[src/rtl/dds_pkg.sv]
// Shared definitions for the DDS sweep controller.
//   DDS_W  : tuning-word width (matches the phase accumulator)
//   DDS_DW : dwell-counter width
//   dds_state_t : sweep controller states
package dds_pkg;

    localparam int unsigned DDS_W  = 28;
    localparam int unsigned DDS_DW = 16;

    typedef enum logic [1:0] {
        IDLE = 2'd0,
        UP   = 2'd1,
        DOWN = 2'd2,
        DONE = 2'd3
    } dds_state_t;

endpackage

[src/rtl/dds_sweep_ctrl_dwell_timer.sv]
// Dwell down-counter for the sweep controller.
//   CLOCK_50 : clock
//   reset    : asynchronous active-low reset
//   load     : reload the counter with load_val
//   load_val : dwell value; the current word is held load_val+1 cycles
//   expire   : high (registered) while the count is 0; a single cycle
//              unless the counter is reloaded
module dds_dwell_timer
    import dds_pkg::*;
#(
    parameter int unsigned DW = DDS_DW
) (
    input  logic          CLOCK_50,
    input  logic          reset,
    input  logic          load,
    input  logic [DW-1:0] load_val,
    output logic          expire
);

    logic [DW-1:0] cnt_q;

    // expire tracks "count is zero" one register stage ahead so it is registered
    always_ff @(posedge CLOCK_50 or negedge reset) begin
        if (!reset) begin
            cnt_q  <= '0;
            expire <= 1'b0;
        end else if (load) begin
            cnt_q  <= load_val;
            expire <= (load_val == '0);
        end else if (cnt_q != '0) begin
            cnt_q  <= cnt_q - DW'(1);
            expire <= (cnt_q == DW'(1));
        end else begin
            expire <= 1'b0;
        end
    end

endmodule

[src/rtl/dds_sweep_ctrl.sv]
// Frequency-sweep controller driving the DDS tuning word M.
// Steps M from f_start to f_stop by f_step, holding each word dwell+1 cycles,
// one-shot or continuous. Optional macro SWEEP_BIDIR_EN adds a down-ramp
// (triangle sweep) after each up-ramp.
//   CLOCK_50 : clock          reset  : async active-low reset
//   start    : sweep request  abort  : terminate sweep (beats start)
//   cont     : continuous     f_start/f_stop/f_step/dwell : sweep config
//   M        : tuning word    busy   : sweep active   done : one-shot end pulse
module dds_sweep_ctrl
    import dds_pkg::*;
#(
    parameter int unsigned W  = DDS_W,
    parameter int unsigned DW = DDS_DW
) (
    input  logic          CLOCK_50,
    input  logic          reset,
    input  logic          start,
    input  logic          abort,
    input  logic          cont,
    input  logic [W-1:0]  f_start,
    input  logic [W-1:0]  f_stop,
    input  logic [W-1:0]  f_step,
    input  logic [DW-1:0] dwell,
    output logic [W-1:0]  M,
    output logic          busy,
    output logic          done
);

    dds_state_t    state_q;
    logic          cont_q;
    logic          final_q;
    logic [W-1:0]  start_q;
    logic [W-1:0]  stop_q;
    logic [W-1:0]  step_q;
    logic [DW-1:0] dwell_q;

    logic          expire;
    logic          load_c;
    logic [DW-1:0] load_val_c;
    logic [W:0]    up_sum_c;
    logic          up_fin_c;
    logic [W-1:0]  up_word_c;

    // Timer reloads on accepted start and on every word change
    always_comb begin
        load_c     = 1'b0;
        load_val_c = dwell_q;
        if (!abort) begin
            if (state_q == IDLE) begin
                load_c     = start;
                load_val_c = dwell;
            end else if (state_q == UP || state_q == DOWN) begin
                load_c = expire;
            end
        end
    end

    // Next up-word; the extra bit catches wrap past 2^W
    always_comb begin
        up_sum_c  = {1'b0, M} + {1'b0, step_q};
        up_fin_c  = up_sum_c[W] || (up_sum_c[W-1:0] >= stop_q);
        up_word_c = up_fin_c ? stop_q : up_sum_c[W-1:0];
    end

`ifdef SWEEP_BIDIR_EN
    logic [W:0]   dn_diff_c;
    logic         dn_fin_c;
    logic [W-1:0] dn_word_c;

    // Next down-word; the extra bit catches borrow below 0
    always_comb begin
        dn_diff_c = {1'b0, M} - {1'b0, step_q};
        dn_fin_c  = dn_diff_c[W] || (dn_diff_c[W-1:0] <= start_q);
        dn_word_c = dn_fin_c ? start_q : dn_diff_c[W-1:0];
    end
`endif

    dds_dwell_timer #(.DW(DW)) u_timer (
        .CLOCK_50 (CLOCK_50),
        .reset    (reset),
        .load     (load_c),
        .load_val (load_val_c),
        .expire   (expire)
    );

    // Sweep FSM with registered outputs
    always_ff @(posedge CLOCK_50 or negedge reset) begin
        if (!reset) begin
            state_q <= IDLE;
            cont_q  <= 1'b0;
            final_q <= 1'b0;
            start_q <= '0;
            stop_q  <= '0;
            step_q  <= '0;
            dwell_q <= '0;
            M       <= '0;
            busy    <= 1'b0;
            done    <= 1'b0;
        end else begin
            done <= 1'b0;
            case (state_q)
                IDLE: begin
                    if (start && !abort) begin
                        cont_q  <= cont;
                        start_q <= f_start;
                        stop_q  <= f_stop;
                        step_q  <= f_step;
                        dwell_q <= dwell;
                        M       <= f_start;
                        final_q <= (f_start >= f_stop);
                        busy    <= 1'b1;
                        state_q <= UP;
                    end
                end
                UP: begin
                    if (abort) begin
                        busy    <= 1'b0;
                        state_q <= IDLE;
                    end else if (expire) begin
                        if (!final_q) begin
                            M       <= up_word_c;
                            final_q <= up_fin_c;
`ifdef SWEEP_BIDIR_EN
                        end else if (stop_q > start_q) begin
                            // f_stop is not repeated: go straight to the first down-word
                            M       <= dn_word_c;
                            final_q <= dn_fin_c;
                            state_q <= DOWN;
`endif
                        end else if (cont_q) begin
                            M       <= start_q;
                            final_q <= (start_q >= stop_q);
                        end else begin
                            busy    <= 1'b0;
                            done    <= 1'b1;
                            state_q <= DONE;
                        end
                    end
                end
`ifdef SWEEP_BIDIR_EN
                DOWN: begin
                    if (abort) begin
                        busy    <= 1'b0;
                        state_q <= IDLE;
                    end else if (expire) begin
                        if (!final_q) begin
                            M       <= dn_word_c;
                            final_q <= dn_fin_c;
                        end else if (cont_q) begin
                            // f_start is not repeated: M is f_start here, so step up from it
                            M       <= up_word_c;
                            final_q <= up_fin_c;
                            state_q <= UP;
                        end else begin
                            busy    <= 1'b0;
                            done    <= 1'b1;
                            state_q <= DONE;
                        end
                    end
                end
`endif
                DONE: begin
                    state_q <= IDLE;
                end
                default: begin
                    busy    <= 1'b0;
                    state_q <= IDLE;
                end
            endcase
        end
    end

endmodule

[config.mk]
export PLATFORM = asap7
export DESIGN_NAME = dds_sweep_ctrl
export DESIGN_NICKNAME = d
export VERILOG_FILES = /design/src/rtl/dds_pkg.sv /design/src/rtl/dds_sweep_ctrl_dwell_timer.sv /design/src/rtl/dds_sweep_ctrl.sv
export SDC_FILE = /design/constraint.sdc
export NUM_CORES = 1
export LEC_CHECK = 0
export BUFFER_PORTS_ARGS = -buffer_cell BUFx4_ASAP7_75t_R
export CAP_MARGIN = 20
export CORE_UTILIZATION = 50
export CORNER = BC
export CTS_CLUSTER_SIZE = 24
export DETAILED_ROUTE_END_ITERATION = 12
export PLACE_DENSITY = 0.71
export SETUP_SLACK_MARGIN = 15.0
export SKIP_CTS_REPAIR_TIMING = 1
export SYNTH_ARGS = -nofsm -noshare
export SYNTH_HDL_FRONTEND = slang
export SYNTH_SLANG_ARGS = --single-unit
[constraint.sdc]
# times in ps, capacitances in fF
create_clock -name CLOCK_50 -period 570 [get_ports CLOCK_50]
set_clock_uncertainty 10 [all_clocks]
set_input_delay 85.5 -clock CLOCK_50 [delete_from_list [all_inputs] [get_ports CLOCK_50]]
set_output_delay 85.5 -clock CLOCK_50 [all_outputs]
set_load 5 [all_outputs]
==> results of run 1 <==
[through the flow]
stage                     cells  hold slack [ps]   util  total power, mW  area, sq um
after global routing       1662             20.9  0.581             2.70          198
after detailed placement   1630             27.8  0.564             2.22          192
final                      1662             25.1  0.581             2.63          198
after floorplan            1435             26.3      -             2.01          180
after global placement     1630             27.8  0.564             2.22          192
after CTS                  1662             22.1  0.581             2.62          198
[worst paths after layout]
path	from	endpoint	slack, ps	cells after the start
max	step_q[0]$_DFFE_PN0P_	M[5]$_DFFE_PN0P_	77	16
min	cont	cont_q$_DFFE_PN0P_	25	2
max reg2reg	step_q[0]$_DFFE_PN0P_	M[5]$_DFFE_PN0P_	77	16
min reg2reg	u_timer.cnt_q[15]$_DFFE_PN0P_	u_timer.cnt_q[15]$_DFFE_PN0P_	28	1
max in group asynchronous	reset	M[24]$_DFFE_PN0P_	366	2
min in group asynchronous	reset	step_q[10]$_DFFE_PN0P_	26	1
[power by group]
group,switching [mW],internal (mW),total [mW]
Clock,0.188,0.203,0.392
Combinational,0.775,0.828,1.60
Sequential,0.160,0.477,0.637
[flip-flops by register name (all words and copies together) (netlist names), 2 cells and up]
register / cells
M: 28
u_timer.cnt_q: 16
stop_q: 28
start_q: 28
dwell_q: 16
state_q: 2
step_q: 28
[cells by family after synthesis]
logic type | after synthesis
other | 1
flip-flops | 151
AO/OA/AOI/OAI | 450
adder cells (fa/ha/maj) | 38
buffers and inverters | 219
AND/OR/NAND/NOR | 337
XOR/XNOR | 89
[layout by cell type (no fill, tap or decap), types with 14 or more instances in the layout]
cell type / instances
INVx1: 136
OA21x2: 46
OA31x2: 14
AND3x1: 73
NOR2x1: 79
BUFx4: 135
BUFx10: 16
MAJx2: 37
AO21x1: 185
AND2x2: 37
OA211x2: 36
AO22x1: 25
NAND2x1: 55
DFFASRHQNx1: 151
TIEHIx1: 151
AOI21x1: 24
OAI21x1: 20
XNOR2x2: 48
AND4x1: 27
OA22x2: 15
OA222x2: 19
XOR2x2: 39
OR2x2: 21
[layer usage]
metal,share of wire,vias up,track usage
M7,0,-,0
M6,0.00069,0,0
M5,0.023,2,0.0257
M4,0.12,112,0.0324
M3,0.50,1038,0.251
M2,0.35,7617,0.284
M1,-,4876,-
[layout make-up]
class / count / share of cell area
Multi-Input combinational cell: 914 / 0.523
Tap cell: 136 / 0.0201
Sequential cell: 151 / 0.290
Timing Repair Buffer: 142 / 0.0736
Clock buffer: 19 / 0.0191
Tie cell: 151 / 0.0334
Inverter: 136 / 0.0301
Clock inverter: 13 / 0.0109
==> run metrics, run 1 <==
run status completed; adder-cell share of the synthesized area 0.0292; synth unique cells 48; Post-DP HPWL 3190 um; largest net degree at the start of global routing 84; routed wl M3 2170 um; Max stage delay on crit path 54 ps; CP dominant cell by count AO222x2; Setup-failing EPs final 0; worst path required time 610 ps; Nets 1619; vias per cell 8.21; Area Growth Syn to Fin 14.3%; routed wire length on M4 532 um; Sink Count 151; 1st-iter DRT viols 423; Starting Density 0.509; Cell Pwr Density 13300 nW/um^2; final hold violation count 0; simple-gate portion of the synthesized area 0.181; largest delay contributor family on the critical path compound AO/OA/AOI/OAI gates; clk buf depth 2; latest clock arrival within the worst-skew pair 67 ps; site row count 68; Clk pin slew, worst setup/hold paths 18 ps; Critical Path Source Type register; mapped cell area 173 sq um; Synth area leader DFFASRHQNx1; Crit. End Element register; leakage power 104 nW; WS Path Type reg -> reg; WP data arrival 533 ps; M2 layer wirelength in the final routing 1530 um; core box area 340 sq um; via count 13600; grt total ovfl 0; first-pass GRT wire length 6590 um; ys flop type DFFASRHQNx1; Die Wd 20.6 um; Warnings, synthesis 1; Critical Path, Cell by Cell NOR2x1, FAx1, INVx1, OA22x2, OR3x1, AO22x1, AO222x2, AO222x2, AO222x2, AO221x1, AO221x1, AOI21x1, BUFx3, AO21x1, OA211x2, OA222x2; minimum clock period 493 ps; slew of the pin with the lowest slew margin 249 ps; Seq/Total Area, Yosys 0.331; XOR/XNOR Fraction of Synth Area 0.0827; Synth Area per Inst 0.135 sq um; Total Die Area 424 sq um; share of cells above drive strength 1 0.330; final worst slack 77.4 ps; CP bufs+invs 2; CTS H-tree depth 4; gpl congestion 0.604; setup TNS 0 ps; Num CTS Buffers 17; fin. max-slew vios 0; Cells after Synth 1285; Post-synth top cells AO21x1, DFFASRHQNx1, INVx1; synthesis-stage register bit count 151; Reg area 57.2 sq um; Hold Path Class in -> reg; DRC errors left 0; TritonRoute pass-1 iters 6; Post-DRT Antenna Nets 0; Max Freq 2.03 GHz; overall global routing resource usage 0.122; largest family of logic cells by synthesized area compound AO/OA/AOI/OAI gates; FILL cells 1800; Synth async-reset ratio 1.00; Total Wirelength 4340 um; WL/cell 2.61 um; Worst IR Drop VDD 0.00408 V; Top Ports 135; vias in the first global route 12000; top cells by area, synth DFFASRHQNx1, AO21x1, XNOR2x2, NOR2x1, AND3x1; dpl ws 84.3 ps; Max-Cap Viols 0; cell with the most instances after synthesis AO21x1; RSZ-0062 raised after global routing no; CP max FO 20; CTS tree built; final worst path period share 0.864; Chip Height 20.6 um; Multi-input gate area 103 sq um; top cell type's share of synthesized area 0.331; I/O Buffers 134; antenna fix cells 0; Slew HR 0.221; Root Buffer BUFx4; area fraction in compound gates after synthesis 0.305; Slowest-stage cell, CP DFFASRHQNx1
Note: power is estimated with default switching activity, not from simulation.
==> run 2, diff against run 1 <==
--- a/config.mk
+++ b/config.mk
@@ -11,6 +11,7 @@
 export CORNER = BC
 export CTS_CLUSTER_SIZE = 24
 export DETAILED_ROUTE_END_ITERATION = 12
+export GPL_TIMING_DRIVEN = 0
 export PLACE_DENSITY = 0.71
 export SETUP_SLACK_MARGIN = 15.0
 export SKIP_CTS_REPAIR_TIMING = 1
==> run metrics, run 2 (synthesis results as in run 1) <==
Slew HR 0.556 (+0.335); vias in the first global route 12300 (+2.4%); Max-Cap Viols 0 (unchanged); Total Die Area 424 sq um (unchanged); DRC errors left 0 (unchanged); I/O Buffers 134 (unchanged); slew of the pin with the lowest slew margin 142 ps (-107 ps); share of cells above drive strength 1 0.361 (+0.0316); first-pass GRT wire length 7050 um (+7.0%); Hold Path Class in -> reg; antenna fix cells 0 (unchanged); clk buf depth 2 (unchanged); WS Path Type reg -> reg; CTS tree built; gpl congestion 0.633 (+4.9%); commonest non-fill, non-tap cells in the layout AO21x1, DFFASRHQNx1, TIEHIx1, INVx1, BUFx4; routed wire length on M4 647 um (+22%); core box area 340 sq um (unchanged); Die Wd 20.6 um (unchanged); via count 14100 (+3.2%); CTS H-tree depth 4 (unchanged); Max Freq 2.00 GHz (-1.6%); Sink Count 151 (unchanged); vias per cell 8.09 (-1.4%); routed wl M3 2410 um (+11%); latest clock arrival within the worst-skew pair 68 ps (about the same); Cell Pwr Density 13200 nW/um^2 (-0.75%); Area Growth Syn to Fin 17.5%; Finished Layout Cells 1739 (+4.6%); run status completed; site row count 68 (unchanged); leakage power 109 nW (+4.3%); largest net degree at the start of global routing 60 (-29%); Num CTS Buffers 17 (unchanged); minimum clock period 501 ps (+8.10 ps); TritonRoute pass-1 iters 4 (-2); WL/cell 2.75 um (+5.4%); Nets 1696 (+4.8%); FILL cells 1853 (+2.9%); Critical Path Source Type register; Top Ports 135 (unchanged); worst path required time 610 ps (about the same); Root Buffer BUFx4; setup TNS 0 ps (unchanged); Crit. End Element register; Post-DRT Antenna Nets 0 (unchanged); overall global routing resource usage 0.134 (+0.0121); RSZ-0062 raised after global routing no; CP max FO 10 (-50%); placed cells 1707 (+4.7%); Starting Density 0.509 (unchanged); 1st-iter DRT viols 287 (-32%); final hold violation count 0 (unchanged); Setup-failing EPs final 0 (unchanged); WP data arrival 541 ps (+8 ps); final worst path period share 0.878 (+0.0142); Worst IR Drop VDD 0.00411 V (+0.53%); Total Wirelength 4790 um (+10%); grt total ovfl 0 (unchanged); commonest non-fill, non-tap cell in the layout AO21x1; M2 layer wirelength in the final routing 1620 um (+6.2%); Clk pin slew, worst setup/hold paths 18 ps (about the same); Chip Height 20.6 um (unchanged); fin. max-slew vios 0 (unchanged); Post-DP HPWL 3740 um (+17%)
==> run 2: layer usage <==
| layer | part of all wire | up-vias | track usage |
|---|---|---|---|
| M5 | 0.022 | 4 | 0.0240 |
| M4 | 0.14 | 118 | 0.0411 |
| M1 | - | 5030 | - |
| M3 | 0.50 | 1158 | 0.281 |
| M7 | 0 | - | 0 |
| M2 | 0.34 | 7767 | 0.306 |
| M6 | 0 | 0 | 0 |
==> run 2: layout make-up <==
type                    count  area, sq um  share of cell area
clock inverters            12         1.75             0.00861
tie cells                 151         6.60              0.0325
clock buffers              20         3.69              0.0181
inverters                 136         5.95              0.0293
flip-flops and latches    151         57.2               0.282
well taps                 136         3.97              0.0195
plain buffers              83         6.42              0.0316
repair buffers            136         14.3              0.0704
multi-input cells         914          103               0.508
==> run 2: worst max-delay path: stages (launching register included) <==
cell	delay [ps]
DFFASRHQNx1	53
NOR2x1	15
FAx1	22
MAJx2	27
OA211x2	27
OR4x1	34
AO21x1	24
OA21x2	20
XNOR2x2	25
XNOR2x2	23
AND5x1	31
AND5x2	27
AOI21x1	31
NAND2x2	33
BUFx6f	23
OA211x2	21
OA222x2	25
==> run 2: per-stage QoR <==
step	power [mW]	setup WS [ps]	area [sq um]	utilization	hold WS [ps]
global route	2.75	63.0	203	0.598	21.8
global placement	2.28	84.9	197	0.580	28.2
finish	2.69	69.3	203	0.598	24.4
detailed placement	2.29	84.5	198	0.582	28.0
floorplan	2.01	123	180	-	26.3
CTS	2.67	77.4	203	0.598	22.7
==> run 2: path summary, 6_finish.rpt <==
kind                                          startpoint                             to  slack [ps]  cells past startpoint
hold reg to reg            u_timer.cnt_q[15]$_DFFE_PN0P_  u_timer.cnt_q[15]$_DFFE_PN0P_          29                      1
max in group asynchronous                          reset   u_timer.cnt_q[3]$_DFFE_PN0P_         408                      3
hold / removal                                      cont             cont_q$_DFFE_PN0P_          24                      2
setup / recovery                   step_q[0]$_DFFE_PN0P_              M[12]$_DFFE_PN0P_          69                     16
setup reg to reg                   step_q[0]$_DFFE_PN0P_              M[12]$_DFFE_PN0P_          69                     16
min in group asynchronous                          reset          step_q[9]$_DFFE_PN0P_          25                      1
==> run 2: power by group <==
group          leakage [nW]  total (mW)  switching (mW)  internal (mW)
clock                  4.30       0.375           0.182          0.193
combinational          87.1        1.73           0.864          0.867
sequential             17.5       0.580           0.103          0.477
==> run 3, diff against run 2 <==
--- a/config.mk
+++ b/config.mk
@@ -12,7 +12,7 @@
 export CTS_CLUSTER_SIZE = 24
 export DETAILED_ROUTE_END_ITERATION = 12
 export GPL_TIMING_DRIVEN = 0
-export PLACE_DENSITY = 0.71
+export PLACE_DENSITY = 0.7
 export SETUP_SLACK_MARGIN = 15.0
 export SKIP_CTS_REPAIR_TIMING = 1
 export SYNTH_ARGS = -nofsm -noshare
==> run metrics, run 3 (synthesis results as in run 1) <==
DRC errors left 0 (unchanged); dpl cell area 198 sq um (unchanged); run status completed; CTS H-tree depth 4 (unchanged); cells on worst reg2reg path 16 (unchanged); site row count 68 (unchanged); TritonRoute pass-1 iters 4 (unchanged); routed wl M3 2430 um (+0.91%); vias in the first global route 12400 (+0.49%); core box area 340 sq um (unchanged); sw frac 0.424 (-0.00351); Post-DP HPWL 3730 um (-0.47%); minimum clock period 503 ps (+2.61 ps); FF-to-FF End M[17]$_DFFE_PN0P_; RR Startpoint step_q[0]$_DFFE_PN0P_; RSZ-0062 raised after global routing no; worst path required time 610 ps (about the same); Setup-failing EPs final 0 (unchanged); M2 layer wirelength in the final routing 1650 um (+1.7%); crit path from step_q[0]$_DFFE_PN0P_; Int Pwr 1.56 mW (+1.4%); first-pass GRT wire length 7060 um (+0.14%); commonest non-fill, non-tap cell in the layout AO21x1; Top Ports 135 (unchanged); clk buf depth 2 (unchanged); Crit. End Element register; antenna fix cells 0 (unchanged); Clk pin slew, worst setup/hold paths 13 ps (-5 ps); 1st-iter DRT viols 318 (+11%); placed cells 1707 (unchanged); Sink Count 151 (unchanged); Finished Layout Cells 1739 (unchanged); final hold violation count 0 (unchanged); gpl congestion 0.611 (-3.4%); commonest non-fill, non-tap cells in the layout AO21x1, DFFASRHQNx1, TIEHIx1, INVx1, BUFx4; setup TNS 0 ps (unchanged); CTS tree built; overall global routing resource usage 0.134 (+0.000318); grt total ovfl 0 (unchanged); latest clock arrival within the worst-skew pair 68 ps (about the same); I/O Buffers 134 (unchanged); Cell Pwr Density 13300 nW/um^2 (+0.64%); Max-Cap Viols 0 (unchanged); P_sw 1.15 mW (about the same); slew of the pin with the lowest slew margin 132 ps (-10.4 ps); Slew HR 0.589 (+0.0324); Total Power 2.71 mW (+0.80%); Critical Path Source Type register; largest net degree at the start of global routing 66 (+10%); Post-DRT Antenna Nets 0 (unchanged); Total Die Area 424 sq um (unchanged); WS Path Type reg -> reg; Root Buffer BUFx4; Starting Density 0.509 (unchanged); Area Growth Syn to Fin 17.7%; WP data arrival 544 ps (+3 ps); Max Freq 1.99 GHz (-0.52%); CP max FO 10 (unchanged); Hold Slack 18.3 ps (-6.08 ps); Die Wd 20.6 um (unchanged); Logic pwr share 0.640 (-0.004); routed wire length on M4 591 um (-8.7%); vias per cell 8.10 (about the same); Worst IR Drop VDD 0.00384 V (-6.5%); Num CTS Buffers 17 (unchanged); final worst slack 66.7 ps (-2.61 ps); fin. max-slew vios 0 (unchanged); Reg power frac 0.214 (-0.002); final worst path period share 0.883 (+0.00457); leakage power 109 nW (+0.34%); via count 14100 (+0.092%); WL/cell 2.76 um (+0.13%); post-layout util 0.599 (+0.000944); dpl ws 82.2 ps (-2.28 ps); r2r setup slk 67 ps (-3 ps); share of cells above drive strength 1 0.361 (unchanged); Hold Path Class in -> async; clock power share 0.146 (+0.006); Nets 1696 (unchanged); Chip Height 20.6 um (unchanged); post-route design area 204 sq um (+0.16%); Total Wirelength 4790 um (+0.13%)
[run 3: worst max path at each step]
| stage | to | slack (ps) | depth (start not counted) |
|---|---|---|---|
| after floorplan | M[20]$_DFFE_PN0P_ | 123 | 16 |
| after global placement | M[17]$_DFFE_PN0P_ | 86 | 16 |
| after detailed placement | M[17]$_DFFE_PN0P_ | 82 | 16 |
| after CTS | M[17]$_DFFE_PN0P_ | 73 | 16 |
| after global routing | M[16]$_DFFE_PN0P_ | 61 | 16 |
| final | M[17]$_DFFE_PN0P_ | 67 | 16 |
[run 3: cell type report]
type | count | area, sq um
Tie cell | 151 | 6.60
Sequential cell | 151 | 57.2
Buffer | 83 | 6.42
Multi-Input combinational cell | 914 | 103
Fill cell | 1832 | 136
Inverter | 136 | 5.95
Timing Repair Buffer | 136 | 14.3
Clock inverter | 10 | 1.60
Clock buffer | 22 | 4.16
Tap cell | 136 | 3.97
[run 3: layer usage]
layer	global-route usage	vias to the layer above
M7	0	-
M6	0	0
M5	0.0255	2
M4	0.0407	135
M3	0.285	1073
M2	0.301	7850
M1	-	5030
[run 3: worst max-delay path, cell delays in order, from the launching register on]
cell,delay [ps]
DFFASRHQNx1,54
NOR2x1,16
FAx1,22
MAJx2,27
OA211x2,28
OR4x1,34
AO21x1,24
OA21x2,20
XNOR2x2,25
XNOR2x2,23
AND5x1,31
AND5x2,27
AOI21x1,30
NAND2x2,33
BUFx6f,23
OA211x2,21
OA222x2,24
[run 3: power by group through the flow]
| stage | Clock, mW | Combinational (mW) | Sequential (mW) |
|---|---|---|---|
| after CTS | 0.396 | 1.72 | 0.578 |
| after global routing | 0.407 | 1.78 | 0.585 |
| after global placement | 0 | 1.70 | 0.585 |
| after detailed placement | 0 | 1.71 | 0.586 |
| after floorplan | 0 | 1.44 | 0.572 |
| final | 0.395 | 1.73 | 0.579 |
